--- config.mk ---
export PLATFORM = asap7
export DESIGN_NAME = execution_unit
export DESIGN_NICKNAME = d
export VERILOG_FILES = /design/src/rtl/exu_pkg.sv /design/src/rtl/alu16.sv /design/src/rtl/execution_unit.sv
export SDC_FILE = /design/constraint.sdc
export NUM_CORES = 1
export LEC_CHECK = 0
export ABC_CLOCK_PERIOD_IN_PS = 555
export BUFFER_PORTS_ARGS = -buffer_cell BUFx2_ASAP7_75t_R
export CAP_MARGIN = 20
export CORE_MARGIN = 1.2
export CORE_UTILIZATION = 56
export CORNER = BC
export CTS_CLUSTER_DIAMETER = 20
export DETAILED_ROUTE_END_ITERATION = 10
export PLACE_DENSITY = 0.88
export SLEW_MARGIN = 20
export SYNTH_ARGS = -nofsm -noshare
export SYNTH_HDL_FRONTEND = slang
export SYNTH_SLANG_ARGS = --single-unit
--- constraint.sdc ---
# times in ps, capacitances in fF
create_clock -name clk -period 555 [get_ports clk]
set_input_delay 83.25 -clock clk [delete_from_list [all_inputs] [get_ports clk]]
set_output_delay 83.25 -clock clk [all_outputs]
set_load 3 [all_outputs]
--- src/rtl/exu_pkg.sv ---
// Shared types and constants for the execute stage.
// Holds ALU/FD/FGS codes, flag bit indices and the ID/EX and EX/MEM bus layouts.
package exu_pkg;

  localparam int IDEX_W  = 91;
  localparam int EXMEM_W = 76;

  // Field offsets on the ID/EX bus
  localparam int IDEX_DATA1_LSB = 9;
  localparam int IDEX_DATA2_LSB = 25;
  localparam int IDEX_PC_LSB    = 52;

  // Field offsets on the EX/MEM bus
  localparam int EXMEM_DATA_LSB  = 0;
  localparam int EXMEM_ADDR_LSB  = 38;
  localparam int EXMEM_FLAGS_LSB = 73;

  // Flag register bit positions: {NF,CF,ZF}
  localparam int F_NF = 2;
  localparam int F_CF = 1;
  localparam int F_ZF = 0;

  // Two-operand ALU codes (OPS=0)
  localparam logic [2:0] OP_ADD = 3'd0;
  localparam logic [2:0] OP_SUB = 3'd1;
  localparam logic [2:0] OP_AND = 3'd2;
  localparam logic [2:0] OP_OR  = 3'd3;
  localparam logic [2:0] OP_SHL = 3'd4;
  localparam logic [2:0] OP_SHR = 3'd5;
  localparam logic [2:0] OP_NOT = 3'd7;

  // One-operand ALU codes (OPS=1)
  localparam logic [2:0] OP_INC = 3'd0;
  localparam logic [2:0] OP_DEC = 3'd1;

  typedef enum logic [1:0] {
    FD_NOP  = 2'b00,
    FD_SETC = 2'b01,
    FD_MOV  = 2'b10,
    FD_ALU  = 2'b11
  } fd_e;

  typedef enum logic [1:0] {
    FGS_ALW = 2'b00,
    FGS_ZF  = 2'b01,
    FGS_NF  = 2'b10,
    FGS_CF  = 2'b11
  } fgs_e;

  // MSB-first; bit positions noted on the right
  typedef struct packed {
    logic        stack_flags; // 90
    logic        stack_pc;    // 89
    logic        imm;         // 88
    logic [2:0]  src;         // 87:85
    logic        jwsp;        // 84
    logic [31:0] pc;          // 83:52
    fgs_e        fgs;         // 51:50
    logic        spop;        // 49
    logic        sp;          // 48
    logic        jmp;         // 47
    logic        wb;          // 46
    logic        mw;          // 45
    logic        mr;          // 44
    logic [2:0]  wb_addr;     // 43:41
    logic [15:0] data2;       // 40:25
    logic [15:0] data1;       // 24:9
    fd_e         fd;          // 8:7
    logic        alu;         // 6
    logic [2:0]  alu_op;      // 5:3
    logic        ops;         // 2
    logic        iow;         // 1
    logic        ior;         // 0
  } id_ex_t;

  typedef struct packed {
    logic [2:0]  final_flags; // 75:73
    logic        stack_flags; // 72
    logic        stack_pc;    // 71
    logic        jwsp;        // 70
    logic [31:0] address;     // 69:38
    logic        wb;          // 37
    logic        mw;          // 36
    logic        mr;          // 35
    logic [2:0]  wb_addr;     // 34:32
    logic [31:0] data;        // 31:0
  } ex_mem_t;

  function automatic logic [31:0] zext16(input logic [15:0] v);
    return {16'b0, v};
  endfunction

endpackage

--- src/rtl/alu16.sv ---
// 16-bit combinational ALU with {NF,CF,ZF} flag generation.
// Ports: a,b operands; op/ops select; flags_in current flags; res, flags_out. Shifts need EXU_SHIFT_EN.
module alu16
  import exu_pkg::*;
(
  input  logic [15:0] a,
  input  logic [15:0] b,
  input  logic [2:0]  op,
  input  logic        ops,
  input  logic [2:0]  flags_in,
  output logic [15:0] res,
  output logic [2:0]  flags_out
);

  logic [16:0] sum;
  logic        cf;
  logic        upd;
`ifdef EXU_SHIFT_EN
  logic [4:0]  n;
  logic [31:0] wl;
  logic [31:0] wr;
`endif

  always_comb begin
    res = a;
    sum = '0;
    cf  = flags_in[F_CF];
    upd = 1'b1;
`ifdef EXU_SHIFT_EN
    n  = b[4:0];
    // Widened shifts: bit 16 / bit 15 is the last bit shifted out,
    // and naturally reads 0 once the amount exceeds 16.
    wl = {16'b0, a} << n;
    wr = {a, 16'b0} >> n;
`endif
    if (ops) begin
      case (op)
        OP_INC: begin
          sum = {1'b0, a} + 17'd1;
          res = sum[15:0];
          cf  = sum[16];
        end
        OP_DEC: begin
          sum = {1'b0, a} - 17'd1;
          res = sum[15:0];
          cf  = sum[16];
        end
        OP_NOT: res = ~a;
        default: res = a;
      endcase
    end else begin
      case (op)
        OP_ADD: begin
          sum = {1'b0, a} + {1'b0, b};
          res = sum[15:0];
          cf  = sum[16];
        end
        OP_SUB: begin
          sum = {1'b0, a} - {1'b0, b};
          res = sum[15:0];
          cf  = sum[16];
        end
        OP_AND: res = a & b;
        OP_OR:  res = a | b;
        OP_NOT: res = ~a;
`ifdef EXU_SHIFT_EN
        OP_SHL: begin
          res = wl[15:0];
          if (n != 5'd0) cf = wl[16];
        end
        OP_SHR: begin
          res = wr[31:16];
          if (n != 5'd0) cf = wr[15];
        end
`else
        OP_SHL: upd = 1'b0;
        OP_SHR: upd = 1'b0;
`endif
        default: res = a;
      endcase
    end
    if (upd) begin
      flags_out = {res[15], cf, (res == 16'd0)};
    end else begin
      flags_out = flags_in;
    end
  end

endmodule

--- src/rtl/execution_unit.sv ---
// Execute stage: ALU, MOV/IN/OUT data select, stack addressing, jump resolution.
// In: clk, reset, ID_EX, operands/forwarding, SP. Out: EX_MEM, Flags, SP out, jump. Option: EXU_SHIFT_EN.
module execution_unit
  import exu_pkg::*;
(
  input  logic        clk,
  input  logic        reset,
  input  logic [90:0] ID_EX,
  input  logic [15:0] Immediate_Value,
  input  logic [1:0]  Fwd_Sel,
  input  logic [15:0] Fwd_Data1,
  input  logic [15:0] Fwd_Data2,
  input  logic [2:0]  Flags_From_Memory,
  input  logic [15:0] INPUT_PORT,
  input  logic [31:0] Stack_Pointer,
  output logic [75:0] EX_MEM,
  output logic [2:0]  Flags,
  output logic [31:0] Stack_Pointer_Out,
  output logic        Taken_Jump,
  output logic        To_PC_Selector
);

  id_ex_t      ie;
  ex_mem_t     em_d;
  ex_mem_t     em_q;
  logic [2:0]  flags_q;
  logic [2:0]  nxt;
  logic [2:0]  alu_flags;
  logic [15:0] alu_res;
  logic [15:0] a_op;
  logic [15:0] d2_op;
  logic [15:0] b_op;
  logic        taken;
  logic        unused_src;

  assign ie = id_ex_t'(ID_EX);
  assign unused_src = ^ie.src;

  assign a_op  = Fwd_Sel[0] ? Fwd_Data1 : ie.data1;
  assign d2_op = Fwd_Sel[1] ? Fwd_Data2 : ie.data2;
  assign b_op  = ie.imm ? Immediate_Value : d2_op;

  alu16 u_alu (
    .a         (a_op),
    .b         (b_op),
    .op        (ie.alu_op),
    .ops       (ie.ops),
    .flags_in  (flags_q),
    .res       (alu_res),
    .flags_out (alu_flags)
  );

  // Next flags: ALU/SETC/CLRC, then jump clearing, then stack pop restore
  always_comb begin
    nxt   = flags_q;
    taken = 1'b0;
    if (ie.alu && ie.fd == FD_ALU) begin
      nxt = alu_flags;
    end else if (!ie.alu && ie.fd == FD_SETC) begin
      nxt[F_CF] = 1'b1;
    end else if (ie.alu && ie.fd == FD_NOP) begin
      nxt[F_CF] = 1'b0;
    end
    if (ie.jmp) begin
      case (ie.fgs)
        FGS_ALW: taken = 1'b1;
        FGS_ZF: if (flags_q[F_ZF]) begin
          taken     = 1'b1;
          nxt[F_ZF] = 1'b0;
        end
        FGS_NF: if (flags_q[F_NF]) begin
          taken     = 1'b1;
          nxt[F_NF] = 1'b0;
        end
        FGS_CF: if (flags_q[F_CF]) begin
          taken     = 1'b1;
          nxt[F_CF] = 1'b0;
        end
        default: taken = 1'b0;
      endcase
    end
    if (ie.sp && ie.spop && ie.stack_flags) begin
      nxt = Flags_From_Memory;
    end
  end

  always_comb begin
    em_d = '0;
    if (ie.stack_pc) begin
      em_d.data = ie.pc;
    end else if (ie.ior) begin
      em_d.data = zext16(INPUT_PORT);
    end else if (ie.iow) begin
      em_d.data = zext16(a_op);
    end else if (ie.fd == FD_ALU) begin
      em_d.data = zext16(alu_res);
    end else if (ie.fd == FD_MOV) begin
      em_d.data = zext16(b_op);
    end else begin
      em_d.data = zext16(a_op);
    end
    if (ie.sp) begin
      em_d.address = ie.spop ? Stack_Pointer + 32'd1
                             : Stack_Pointer;
    end else begin
      em_d.address = zext16(a_op);
    end
    em_d.wb_addr     = ie.wb_addr;
    em_d.mr          = ie.mr;
    em_d.mw          = ie.mw;
    em_d.wb          = ie.wb;
    em_d.jwsp        = ie.jwsp;
    em_d.stack_pc    = ie.stack_pc;
    em_d.stack_flags = ie.stack_flags;
    em_d.final_flags = nxt;
  end

  always_comb begin
    Stack_Pointer_Out = Stack_Pointer;
    if (ie.sp) begin
      Stack_Pointer_Out = ie.spop ? Stack_Pointer + 32'd1
                                  : Stack_Pointer - 32'd1;
    end
  end

  assign Taken_Jump     = taken;
  assign To_PC_Selector = taken;

  always_ff @(posedge clk or posedge reset) begin
    if (reset) begin
      flags_q <= '0;
      em_q    <= '0;
    end else begin
      flags_q <= nxt;
      em_q    <= em_d;
    end
  end

  assign EX_MEM = em_q;
  assign Flags  = flags_q;

endmodule

==> results, run 1 <==
- The most used flip-flop cell after synthesis is DFFASRHQNx1_ASAP7_75t_R.
- The count of inserted antenna diode cells is 0.
- The internal power of the cells totals 0.000463 W.
- Leaving out fill and tap cells, the most frequent cell in the layout is BUFx2_ASAP7_75t_R.
- For this run, design rule violations remaining after detail routing come to 0.
- The cell family with the largest share of critical-path delay is simple AND/OR/NAND/NOR gates.
- The delay of the slowest cell on the worst path is 44 ps.
- Once placement completed, the tool counted placed cells totaling 1,702.
- Setup violations remaining at the end of the flow were counted as 0.
- Synthesis instantiated 46 different standard cells from the library.
- The cell repeated most along the worst path is OR4x1_ASAP7_75t_R.
- In this run, the combinational gates consume 57.9% of the power.
- The final net count is 1,793.
- At the pin with the least slew margin, the transition time is 182 ps.
- The tightest slew margin relative to the limit is a little over two fifths.
- STA classifies the critical path startpoint as an input port.
- The synthesized design contains 76 register bits.
- The max-capacitance violation count is 0.
- The via total after detailed routing is around 14,000.
- The via count of the first global-routing pass is approximately 12,000.
- The number of hold violations in the final report was 0.
- TritonCTS built the clock tree.
- The number of buffers and inverters on the critical path is 2.
- After synthesis, the mean cell area works out to between 0.1 and 0.15 um2.
- STA puts the critical path data arrival time at ~430 ps.
- The deepest level of the CTS H-tree is 3.
- Static timing analysis puts the maximum clock frequency at about 1.9 GHz.
- The width of the die is 18.7 um.
- The critical path class is input port to primary output.
- The sum of net half-perimeters after detailed placement is 3350 um.
- Synthesis produced a netlist whose cell count is 1,291.
- Summing the sequential cell areas from Yosys gives approximately 19% of the chip area.
- The final max-slew violation count is 0.
- The vertical extent of the die is between 15 and 20 um.
- The path class of the tightest hold or removal check is input port to register.
- For this run, the share of the core covered by cells in the final layout is between 60% and 70%.
- For this run the aggregate overflow at the end of global routing stands at 0.
- The cell at the root of the clock tree is BUFx4_ASAP7_75t_R.
- Compared with the post-synthesis result, the final layout area differs by 16.9%.
- The area of the die is roughly 350 um2.
- After detailed routing, the M3 layer carries between 1500 and 2000 um of wire.
- The worst-case vdd ir drop is about 3300 uV.
- The insertion delay of the later-clocked pin in the worst-skew pair is roughly 47 ps.
- Setup repair after global routing left no endpoint under its margin.
- The number of buffers added by the clock tree synthesis step is 9.
- Dividing the detail-routed via count by the number of cells gives approximately 7.9.
- After detailed routing, the average wire length per cell comes to between 2 and 2.5 um.
- In the layout the commonest cells are BUFx2_ASAP7_75t_R, INVx1_ASAP7_75t_R, AND2x2_ASAP7_75t_R, AO21x1_ASAP7_75t_R, OA21x2_ASAP7_75t_R.
- The number of resized instances in the post-cts repair step is 0.
- The part of the total power dissipated in sequential elements is a little under a quarter.
- The buffers inserted during post-CTS setup optimization is 0.
- The required time of the worst setup path is about 470 ps.
- The total number of clock tree sinks is 76.
- The clock network fraction of total power is a little under a fifth.
- The clock period could shrink to between 500 and 600 ps.
- Global routing used a little over an eighth of the available tracks.
- The worst register-to-register path begins at Flags[0].
- For this design the total switching power over the nets is 0.000321 W.
- The warning count from the yosys run is 1.
- The cell at the slowest stage of the critical path is OR5x1_ASAP7_75t_R.
- In this run the count of I/O pins placed on the die edge is roughly 310.
- The M4 wire length is slightly above 700 um.
- Summing every instance area after synthesis gives around 150 um2.
- The quantity of I/O buffers inserted on ports is 303.
- The iteration count of the initial detailed-routing pass is 4.
- In this run the static leakage power is 104 nW.
- The floorplan has 59 rows.
- The final critical path takes up slightly above 90% of the cycle.
- The post-route setup TNS is 0 ps.
- The initial core utilization is 57.6%.
- For this run, the number of standard cells in the final layout without fillers is roughly 1,700.
- The first global-routing pass estimated slightly above 6000 um of wire.
- The worst setup path is captured at a primary output.
- The wire length after detailed routing is 4190 um.
- The core box area is around 260 um2.
- The maximum net fanout on the critical path is 6.
- The flow ran to the end, and the final reports show no timing, DRC or antenna violations.
- Of the total power, the share spent switching nets is between 40% and 50%.
- No sink is reached through more buffers than the 2 on the longest clock path.
- For the final database, setup skew stands at 0 ps.
- Once detail routing completed, the nets flagged for antenna violations numbered 0.
- After clock tree synthesis, the clock-pin slew on the worst setup and hold paths is about 18 ps.
- The signal on the critical path passes through BUFx2 -> OR5x1 -> OR4x1 -> OR4x1 -> OR2x2 -> OR5x1 -> OR2x2 -> OR4x1 -> OR3x1 -> OR3x1 -> NOR2x1 -> AO21x2 -> XOR2x1 -> BUFx2.
- In this run the most critical hold path is launched from ID_EX[84].
- The overall power is a little under 0.0008 W.
- After detailed routing, the wire length on M2 is 1370 um.
- Of all flip-flops after synthesis, the portion carrying an async set or reset was 100%.
- The power per cell area is approximately 4500 nW/um2.
- The routability-driven placement congestion ratio is about 0.62.
- The total of hold buffers inserted after clock tree synthesis is 0.
- Entering global routing, the biggest net connects 77 pins.
- The fraction of final layout cells sized beyond drive strength 1 is a little under half.
- The beginning of the critical path is Stack_Pointer[4].
- For this block, the initial DRC count from the detailed router was 485.
-- state kept, by name, summed over array words and instances, names as in the netlist --
signal,cells
EX_MEM,73
Flags,3
-- power by group through the flow --
stage	logic, W	registers [W]	clock network (W)
floorplan	0.000359	0.000184	0
global placement	0.000442	0.000185	0
detailed placement	0.000447	0.000185	0
CTS	0.000448	0.000181	0.000150
global route	0.000469	0.000181	0.000157
finish	0.000455	0.000180	0.000150
-- per-layer routing --
metal  GRT usage [%]  part of all wire (%)
M3              27.3                    47
M7                 0                     0
M4              5.44                    17
M2              31.4                    33
M6                 0                     0
M5              3.06                   3.8
-- final timing paths --
kind,end,slack [ps],cells after the start
setup / recovery,Stack_Pointer_Out[31],40,14
hold / removal,EX_MEM[70],32,1
setup reg to reg,Flags[0],350,7
hold reg to reg,Flags[0],75,3
max in group asynchronous,Flags[0],434,4
min in group asynchronous,EX_MEM[65],45,2
-- final cells by class --
type                    count  area [um2]
inverters                 151        6.65
fillers                  1351        84.3
clock inverters             2       0.190
tie cells                  76        3.32
clock buffers              13        1.63
well taps                 118        3.44
flip-flops and latches     76        28.8
repair buffers            315        23.6
multi-input cells         968         106
-- cell families after synthesis --
| kind of cell | after synthesis | share of synthesized area, % |
|---|---|---|
| other cells | 1 | 0.0294 |
| simple gates | 460 | 28.4 |
| xor+xnor | 92 | 9.94 |
| buf+inv | 246 | 9.21 |
| flops | 76 | 19.4 |
| fa+ha+maj | 22 | 2.04 |
| compound gates | 394 | 31.0 |
-- metrics by stage --
step	setup slack [ps]	hold slack, ps	cell area, um2
floorplan	73.4	71.6	152
global placement	44.5	74.9	171
detailed placement	41.4	75.5	171
CTS	41.0	31.5	173
global route	30.7	29.5	174
finish	39.7	32.0	174
-- cells in the mapped netlist, types with 3 or more instances --
cell	n	share of area [%]
INVx1_ASAP7_75t_R	149	4.4
AND2x2_ASAP7_75t_R	126	7.4
AO21x1_ASAP7_75t_R	106	6.2
BUFx2_ASAP7_75t_R	90	4.4
OA21x2_ASAP7_75t_R	87	6.0
NAND2x1_ASAP7_75t_R	82	4.8
DFFASRHQNx1_ASAP7_75t_R	76	19
OR3x1_ASAP7_75t_R	56	3.3
XNOR2x2_ASAP7_75t_R	50	5.4
AND3x1_ASAP7_75t_R	49	2.9
OA211x2_ASAP7_75t_R	42	3.3
OAI21x1_ASAP7_75t_R	40	3.1
XOR2x2_ASAP7_75t_R	40	4.3
NOR2x1_ASAP7_75t_R	37	2.2
AOI21x1_ASAP7_75t_R	36	2.8
OR2x2_ASAP7_75t_R	34	2.0
AND4x1_ASAP7_75t_R	32	2.2
AO221x1_ASAP7_75t_R	20	2.0
MAJx2_ASAP7_75t_R	20	1.8
OR4x1_ASAP7_75t_R	16	1.1
AOI211x1_ASAP7_75t_R	14	1.6
AND5x1_ASAP7_75t_R	9	0.71
AO211x2_ASAP7_75t_R	8	1.3
AO32x1_ASAP7_75t_R	8	0.63
NAND3x1_ASAP7_75t_R	8	0.86
OR5x1_ASAP7_75t_R	8	0.63
OA31x2_ASAP7_75t_R	6	0.88
AOI221x1_ASAP7_75t_R	5	0.69
AO31x2_ASAP7_75t_R	4	0.63
BUFx3_ASAP7_75t_R	4	0.24
OA22x2_ASAP7_75t_R	4	0.39
AO22x1_ASAP7_75t_R	3	0.26
NOR3x1_ASAP7_75t_R	3	0.32
Note: power is estimated with default switching activity, not from simulation.
==> run 2: changes to the inputs <==
Settings changed: CELL_PAD_IN_SITES_DETAIL_PLACEMENT from default to 1, CELL_PAD_IN_SITES_GLOBAL_PLACEMENT from default to 1, CORE_UTILIZATION 56 to 42.
==> run 2 against run 1 <==
First-iteration DRC count fell by 39%. Wire length increased by 7.0%. Worst hold slack improved by 0.62 ps. Combinational power hardly changed. Largest cell class unchanged.
==> results, run 2 (synthesis gave the netlist of run 1 again) <==
- Once the floorplan was initialized, standard cells occupied 42.6% of the core.
- The critical path class is input port to primary output.
- Measured against its own limit, the worst slew margin works out to between 50% and 60%.
- The run finished with clean final reports.
- The analysis attributes to net switching a power of 0.000322 W.
- The global routing usage summed across all routing layers is between 10% and 20%.
- Data on the critical path is required at its endpoint by roughly 470 ps.
- The post-route setup TNS is 0 ps.
- Entering global routing, the biggest net connects slightly above 50 pins.
- The arrival time at the worst endpoint is around 430 ps.
- The final max-slew violation count came to 0.
- The clock-pin slew on the worst setup and hold paths is 17 ps.
- The fraction of the core area covered by cells at the end of the flow is 50.1%.
- In this run, the number of DRC markers left after iteration 0 of detailed routing was 296.
- The cell at the root of the clock tree is BUFx4_ASAP7_75t_R.
- In the routed layout, each cell is associated on average with a via count of ~7.6.
- The floorplan step defined a die boundary enclosing between 400 and 500 um2.
- The leakage power figure is 104 nW.
- The wire length after detailed routing is ~4500 um.
- The average wire per cell in the routed design is about 2.6 um.
- The area occupied by registers is 28.8 um2.
- The cell-internal power is between 0.0004 and 0.0005 W.
- Setup violations remaining at the end of the flow were counted as 0.
- Counting the fill cells in the layout gives 2,646.
- Detailed placement finished with a half-perimeter wire length of 3720 um.
- The buffers inserted during post-CTS setup optimization is 0.
- The top achievable clock speed is 1.93 GHz.
- The largest buffer count on any clock path is 2.
- The portion of the clock cycle consumed by the worst path in the final layout is 93.2%.
- During I/O placement, the number of pins put on the boundary was around 300.
- From left edge to right edge, the die measures approximately 21 um.
- The via total after detailed routing is approximately 13,000.
- The critical path starts at Stack_Pointer[4].
- The switching part of the total power is 40.5%.
- During placement, the flow inserted port buffers numbering ~300.
- Final hold analysis gives a worst-case slack of between 30 and 40 ps.
- The total number of clock tree sinks is 76.
- The library cell used most frequently in the layout, excluding fill and tap cells, is BUFx2_ASAP7_75t_R.
- TritonCTS built the clock tree.
- The insertion delay of the later-clocked pin in the worst-skew pair is 47 ps.
- VDD sags by at most 1710 uV.
- The worst min-delay path category is input port to register.
- The layout-stage area growth over the synthesis result is 17.6%.
- Before antenna repair, the detailed router went through 4 iterations.
- Global routing finished with a remaining overflow of 0.
- The startpoint identified for the worst hold timing path is ID_EX[43].
- Of all nets on the critical path, the largest fanout is 6.
- The final period demand of the worst path is 517 ps.
- Once the clock tree was built, the resizer swapped 0 gates to a different size.
- The multi-input logic area is 106 um2.
- The floorplan step set the die height to 21.2 um.
- For the final database, setup skew stands at 0 ps.
- The repair_antennas step left the layout with diodes totalling 0.
- Max-cap violations in this run came to 0.
- In the layout the commonest cells are BUFx2_ASAP7_75t_R, INVx1_ASAP7_75t_R, AND2x2_ASAP7_75t_R, AO21x1_ASAP7_75t_R, OA21x2_ASAP7_75t_R.
- The M4 wire length is around 520 um.
- The number of flip-flops under the largest register name is 73.
- The clock network fraction of total power is between 10% and 20%.
- After detailed routing, the number of remaining DRC violations is 0.
- The H-tree was split into 3 levels.
- The share of power burned in combinational logic is 57.4%.
- The via count of the first global-routing pass was ~12,000.
- Sequential cells burn between 20 and 25% of the power.
- Of the cells placed in the final design, the portion with a size suffix greater than 1 is a little under half.
- The detailed-routed wire length on M3 is 2070 um.
- The global-route wire length before repair is between 6000 and 7000 um.
- The worst setup path is captured at a primary output.
- The core box area is ~350 um2.
- The worst-margin pin slew is 142 ps.
- The power per cell area is around 4500 nW/um2.
- The congestion estimate from routability-driven global placement came to 0.618.
- The register-to-register setup slack is approximately 350 ps.
- The category of the worst setup path launch point is an input port.
- Buffers inserted during clock tree synthesis total 9.
- Buffers inserted to repair hold after CTS numbered 0.
- The final net count is around 1,800.
- The number of nets with antenna violations after routing is 0.
- The detailed router put a total of 1690 um of wire on M2.
- The worst register-to-register path begins at Flags[0].
- Setup repair after global routing left no endpoint under its margin.
- Row generation in the floorplan step produced 69 rows.
- The number of hold violations in the final report was 0.
==> run 2: critical path: stages <==
cell and delay, ps:
BUFx2_ASAP7_75t_R 17, OR5x1_ASAP7_75t_R 43, OR4x1_ASAP7_75t_R 38, OR4x1_ASAP7_75t_R 35, OR2x2_ASAP7_75t_R 21, OR5x1_ASAP7_75t_R 38, OR2x2_ASAP7_75t_R 22, OR4x1_ASAP7_75t_R 30
OR3x1_ASAP7_75t_R 24, OR3x1_ASAP7_75t_R 25, NOR2x1_ASAP7_75t_R 9, AO21x2_ASAP7_75t_R 14, XOR2x1_ASAP7_75t_R 15, BUFx2_ASAP7_75t_R 17
==> run 2: power by group through the flow <==
stage | clock [W] | combinational [W] | sequential (W)
finish | 0.000158 | 0.000457 | 0.000180
global route | 0.000166 | 0.000474 | 0.000181
CTS | 0.000160 | 0.000455 | 0.000180
detailed placement | 0 | 0.000455 | 0.000185
global placement | 0 | 0.000446 | 0.000185
floorplan | 0 | 0.000359 | 0.000184
==> run 2: area by class of cell <==
cell class / instances / area share (%)
multi-input combinational: 968 / 60.7
sequential: 76 / 16.5
timing repair buffer: 319 / 13.7
inverter: 151 / 3.80
tap: 138 / 2.30
tie: 76 / 1.90
clock buffer: 13 / 1.03
clock inverter: 2 / 0.0917
==> run 2: through the flow <==
stage	cells	setup WS, ps	total power, W	instance area, um2
floorplan	1366	73.4	0.000544	152
global placement	1726	42.5	0.000631	172
detailed placement	1728	40.9	0.000639	173
CTS	1743	39.8	0.000795	175
global route	1743	30.5	0.000821	175
finish	1743	37.9	0.000795	175
==> run 2: final timing paths <==
| kind | to | cells after the start |
|---|---|---|
| max | Stack_Pointer_Out[31] | 14 |
| min | EX_MEM[34] | 1 |
| max reg2reg | Flags[0] | 7 |
| min reg2reg | Flags[0] | 3 |
| max in group asynchronous | EX_MEM[46] | 4 |
| min in group asynchronous | EX_MEM[36] | 2 |
==> run 2: per-layer routing <==
metal | vias to the layer above | GRT usage, % | share of wire (%)
M1 | 5013 | - | -
M2 | 7198 | 27.4 | 38
M3 | 933 | 23.1 | 46
M4 | 172 | 3.41 | 12
M5 | 0 | 3.59 | 4.5
M6 | 0 | 0 | 0
M7 | - | 0 | 0
==> run 3: changes to the inputs <==
Settings changed: RECOVER_POWER from default to 50.
==> run 3 against run 2 <==
First-iteration DRC count up 11%. Final area fell by 0.31%. Sequential share of layout area up 0.051 points. Worst hold slack better by 0.069 ps. Sequential power hardly changed. Clock skew did not move. Clock-buffer cell count unchanged. Clock power barely moved. Die area stayed put. Utilization decreased by 0.15 points. Power is 0.25% lower. Largest cell class unchanged. Largest power group unchanged. Highest routed layer unchanged.
==> results, run 3 (synthesis gave the netlist of run 1 again) <==
- Timing would allow up to 1.93 GHz.
- The number of resized instances in the post-cts repair step is 0.
- The final-layout fill cell count is about 2,600.
- The repair_antennas step left the layout with diodes totalling 0.
- The arrival time at the worst endpoint is around 430 ps.
- The vertical extent of the die is 21.2 um.
- Setup repair after global routing left no endpoint under its margin.
- In the routed design, unresolved DRC markers number 0.
- After detailed routing, the number of vias per cell comes to between 7 and 8.
- The critical path class is input port to primary output.
- At the worst endpoint, the required time is around 470 ps.
- The register with the most flip-flops in the layout has 73 of them.
- The CTS tree is built.
- The clock-pin slew on the worst setup and hold paths is ~17 ps.
- The maximum net fanout on the critical path is 6.
- The global routing usage summed across all routing layers is a little under an eighth.
- In this run the post-CTS setup repair buffer count came out at 0.
- The largest net degree at the start of global routing is between 50 and 60.
- For this design, the CTS-stage hold fixing added 0 buffers.
- The final max-slew violation count came to 0.
- The flow ran to the end, and the final reports show no timing, DRC or antenna violations.
- Subtracting the final worst setup slack from the clock period gives 517 ps.
- In this run the register-to-register setup slack is about 350 ps.
- The deepest level of the CTS H-tree is 3.
- The portion of the clock cycle consumed by the worst path in the final layout is slightly above 90%.
- The total of endpoints with negative setup slack in the final report is 0.
- Clock latency on the worst-skew pair, taken at its later pin, is about 47 ps.
- The commonest non-fill, non-tap cell in the layout is BUFx2_ASAP7_75t_R.
- The quantity of I/O buffers inserted on ports is 303.
- The post-route clock skew is 0 ps.
- The worst min-delay path category is input port to register.
- After floorplanning, the core was sized to cover between 300 and 400 um2.
- The I/O pin total is 307.
- The largest buffer count on any clock path is 2.
- The count of nets left with antenna violations once routing finished came out at 0.
- The fraction of final layout cells sized beyond drive strength 1 is a little under half.
- In this run the clock root is driven by a BUFx4_ASAP7_75t_R.
- The worst setup path is captured at a primary output.
- In this run, the number of DRC markers left after iteration 0 of detailed routing was 328.
- The category of the worst setup path launch point is an input port.
- Measured along the x axis, the die boundary spans 21.2 um.
- For this run, the detailed router's first-pass iteration total came to 4.
- The initial core utilization is 42.6%.
- For the worst flop-to-flop path, the logic depth is 7.
- The average wire per cell in the routed design is 2.57 um.
- The number of hold violations in the final report came to 0.
- In this run the tightest slew margin relative to its limit is 51.0%.
- Across the VDD grid, the largest voltage drop is between 1500 and 2000 uV.
- The wire-length estimate of the detail-placed layout is 3720 um.
- For this design, the sink count on the clock tree is 76.
- The die covers ~450 um2.
- The number of cells on the worst hold path is 1.
- The area growth from synthesis to layout is 17.2%.
- Summed over all layers, the global routing overflow is 0.
- The first global-routing pass estimated 6830 um of wire.
- The power per cell area is 4550 nW/um2.
- The cell row count is just under 70.
- The via total after detailed routing is between 10,000 and 15,000.
- Setup total negative slack on the finished layout was measured at 0 ps.
- The number of buffers added by the clock tree synthesis step is 9.
- For the pin with the worst max-slew slack, the measured transition is between 150 and 200 ps.
- The routability-driven placement congestion ratio is 0.618.
- The via count of the first global-routing pass is 12,500.
- At the end of the flow, the number of nets in the layout was between 1,500 and 2,000.
- The top cell types in the final layout, fill and taps aside, are BUFx2_ASAP7_75t_R, INVx1_ASAP7_75t_R, AND2x2_ASAP7_75t_R, AO21x1_ASAP7_75t_R, OA21x2_ASAP7_75t_R.
- The max-capacitance violation count is 0.
- Cells fill 49.9% of the core in the end.
- For this block, the routed nets add up to 4490 um of wire.
- The leakage power figure is around 100 nW.
-- run 3: routing by layer --
layer / global-route usage (%) / vias up / part of all wire, % / wire, um
M1: - / 5013 / - / -
M2: 27.4 / 7170 / 37 / 1670
M3: 23.1 / 981 / 46 / 2070
M4: 3.41 / 166 / 12 / 541
M5: 3.59 / 0 / 4.5 / 202
M6: 0 / 0 / 0 / 0
M7: 0 / - / 0 / 0
-- run 3: cell type report --
type	instances	area, um2	area share [%]
clock buffer	13	1.79	1.03
clock inverter	2	0.160	0.0920
inverter	151	6.63	3.81
multi-input combinational	968	106	60.9
sequential	76	28.8	16.5
tap	138	4.02	2.31
tie	76	3.32	1.91
timing repair buffer	319	23.4	13.4
-- run 3: stage by stage --
stage	total power (W)	hold slack [ps]	worst slack [ps]	instances	instance area, um2
final	0.000793	32.6	37.7	1743	174
after global routing	0.000819	29.1	30.5	1743	174
after global placement	0.000631	71.4	42.5	1726	172
after floorplan	0.000544	71.6	73.4	1366	152
after CTS	0.000795	30.6	39.8	1743	175
after detailed placement	0.000639	73.1	40.9	1728	173
-- run 3: path summary, 6_finish.rpt --
check                                         to             start
hold reg to reg                         Flags[0]          Flags[0]
setup reg to reg                        Flags[0]          Flags[0]
setup / recovery           Stack_Pointer_Out[31]  Stack_Pointer[4]
min in group asynchronous             EX_MEM[36]             reset
hold / removal                        EX_MEM[34]         ID_EX[43]
max in group asynchronous             EX_MEM[42]             reset
-- run 3: critical path: stages --
cell	delay (ps)
BUFx2_ASAP7_75t_R	17
OR5x1_ASAP7_75t_R	43
OR4x1_ASAP7_75t_R	38
OR4x1_ASAP7_75t_R	35
OR2x2_ASAP7_75t_R	21
OR5x1_ASAP7_75t_R	38
OR2x2_ASAP7_75t_R	22
OR4x1_ASAP7_75t_R	30
OR3x1_ASAP7_75t_R	25
OR3x1_ASAP7_75t_R	25
NOR2x1_ASAP7_75t_R	9
AO21x2_ASAP7_75t_R	14
XOR2x1_ASAP7_75t_R	15
BUFx2_ASAP7_75t_R	17
-- run 3: power breakdown --
| part | total, W | switching [W] | internal, W |
|---|---|---|---|
| clock network | 0.000158 | 0.0000732 | 0.0000850 |
| registers | 0.000180 | 0.00000573 | 0.000175 |
| logic | 0.000455 | 0.000243 | 0.000212 |
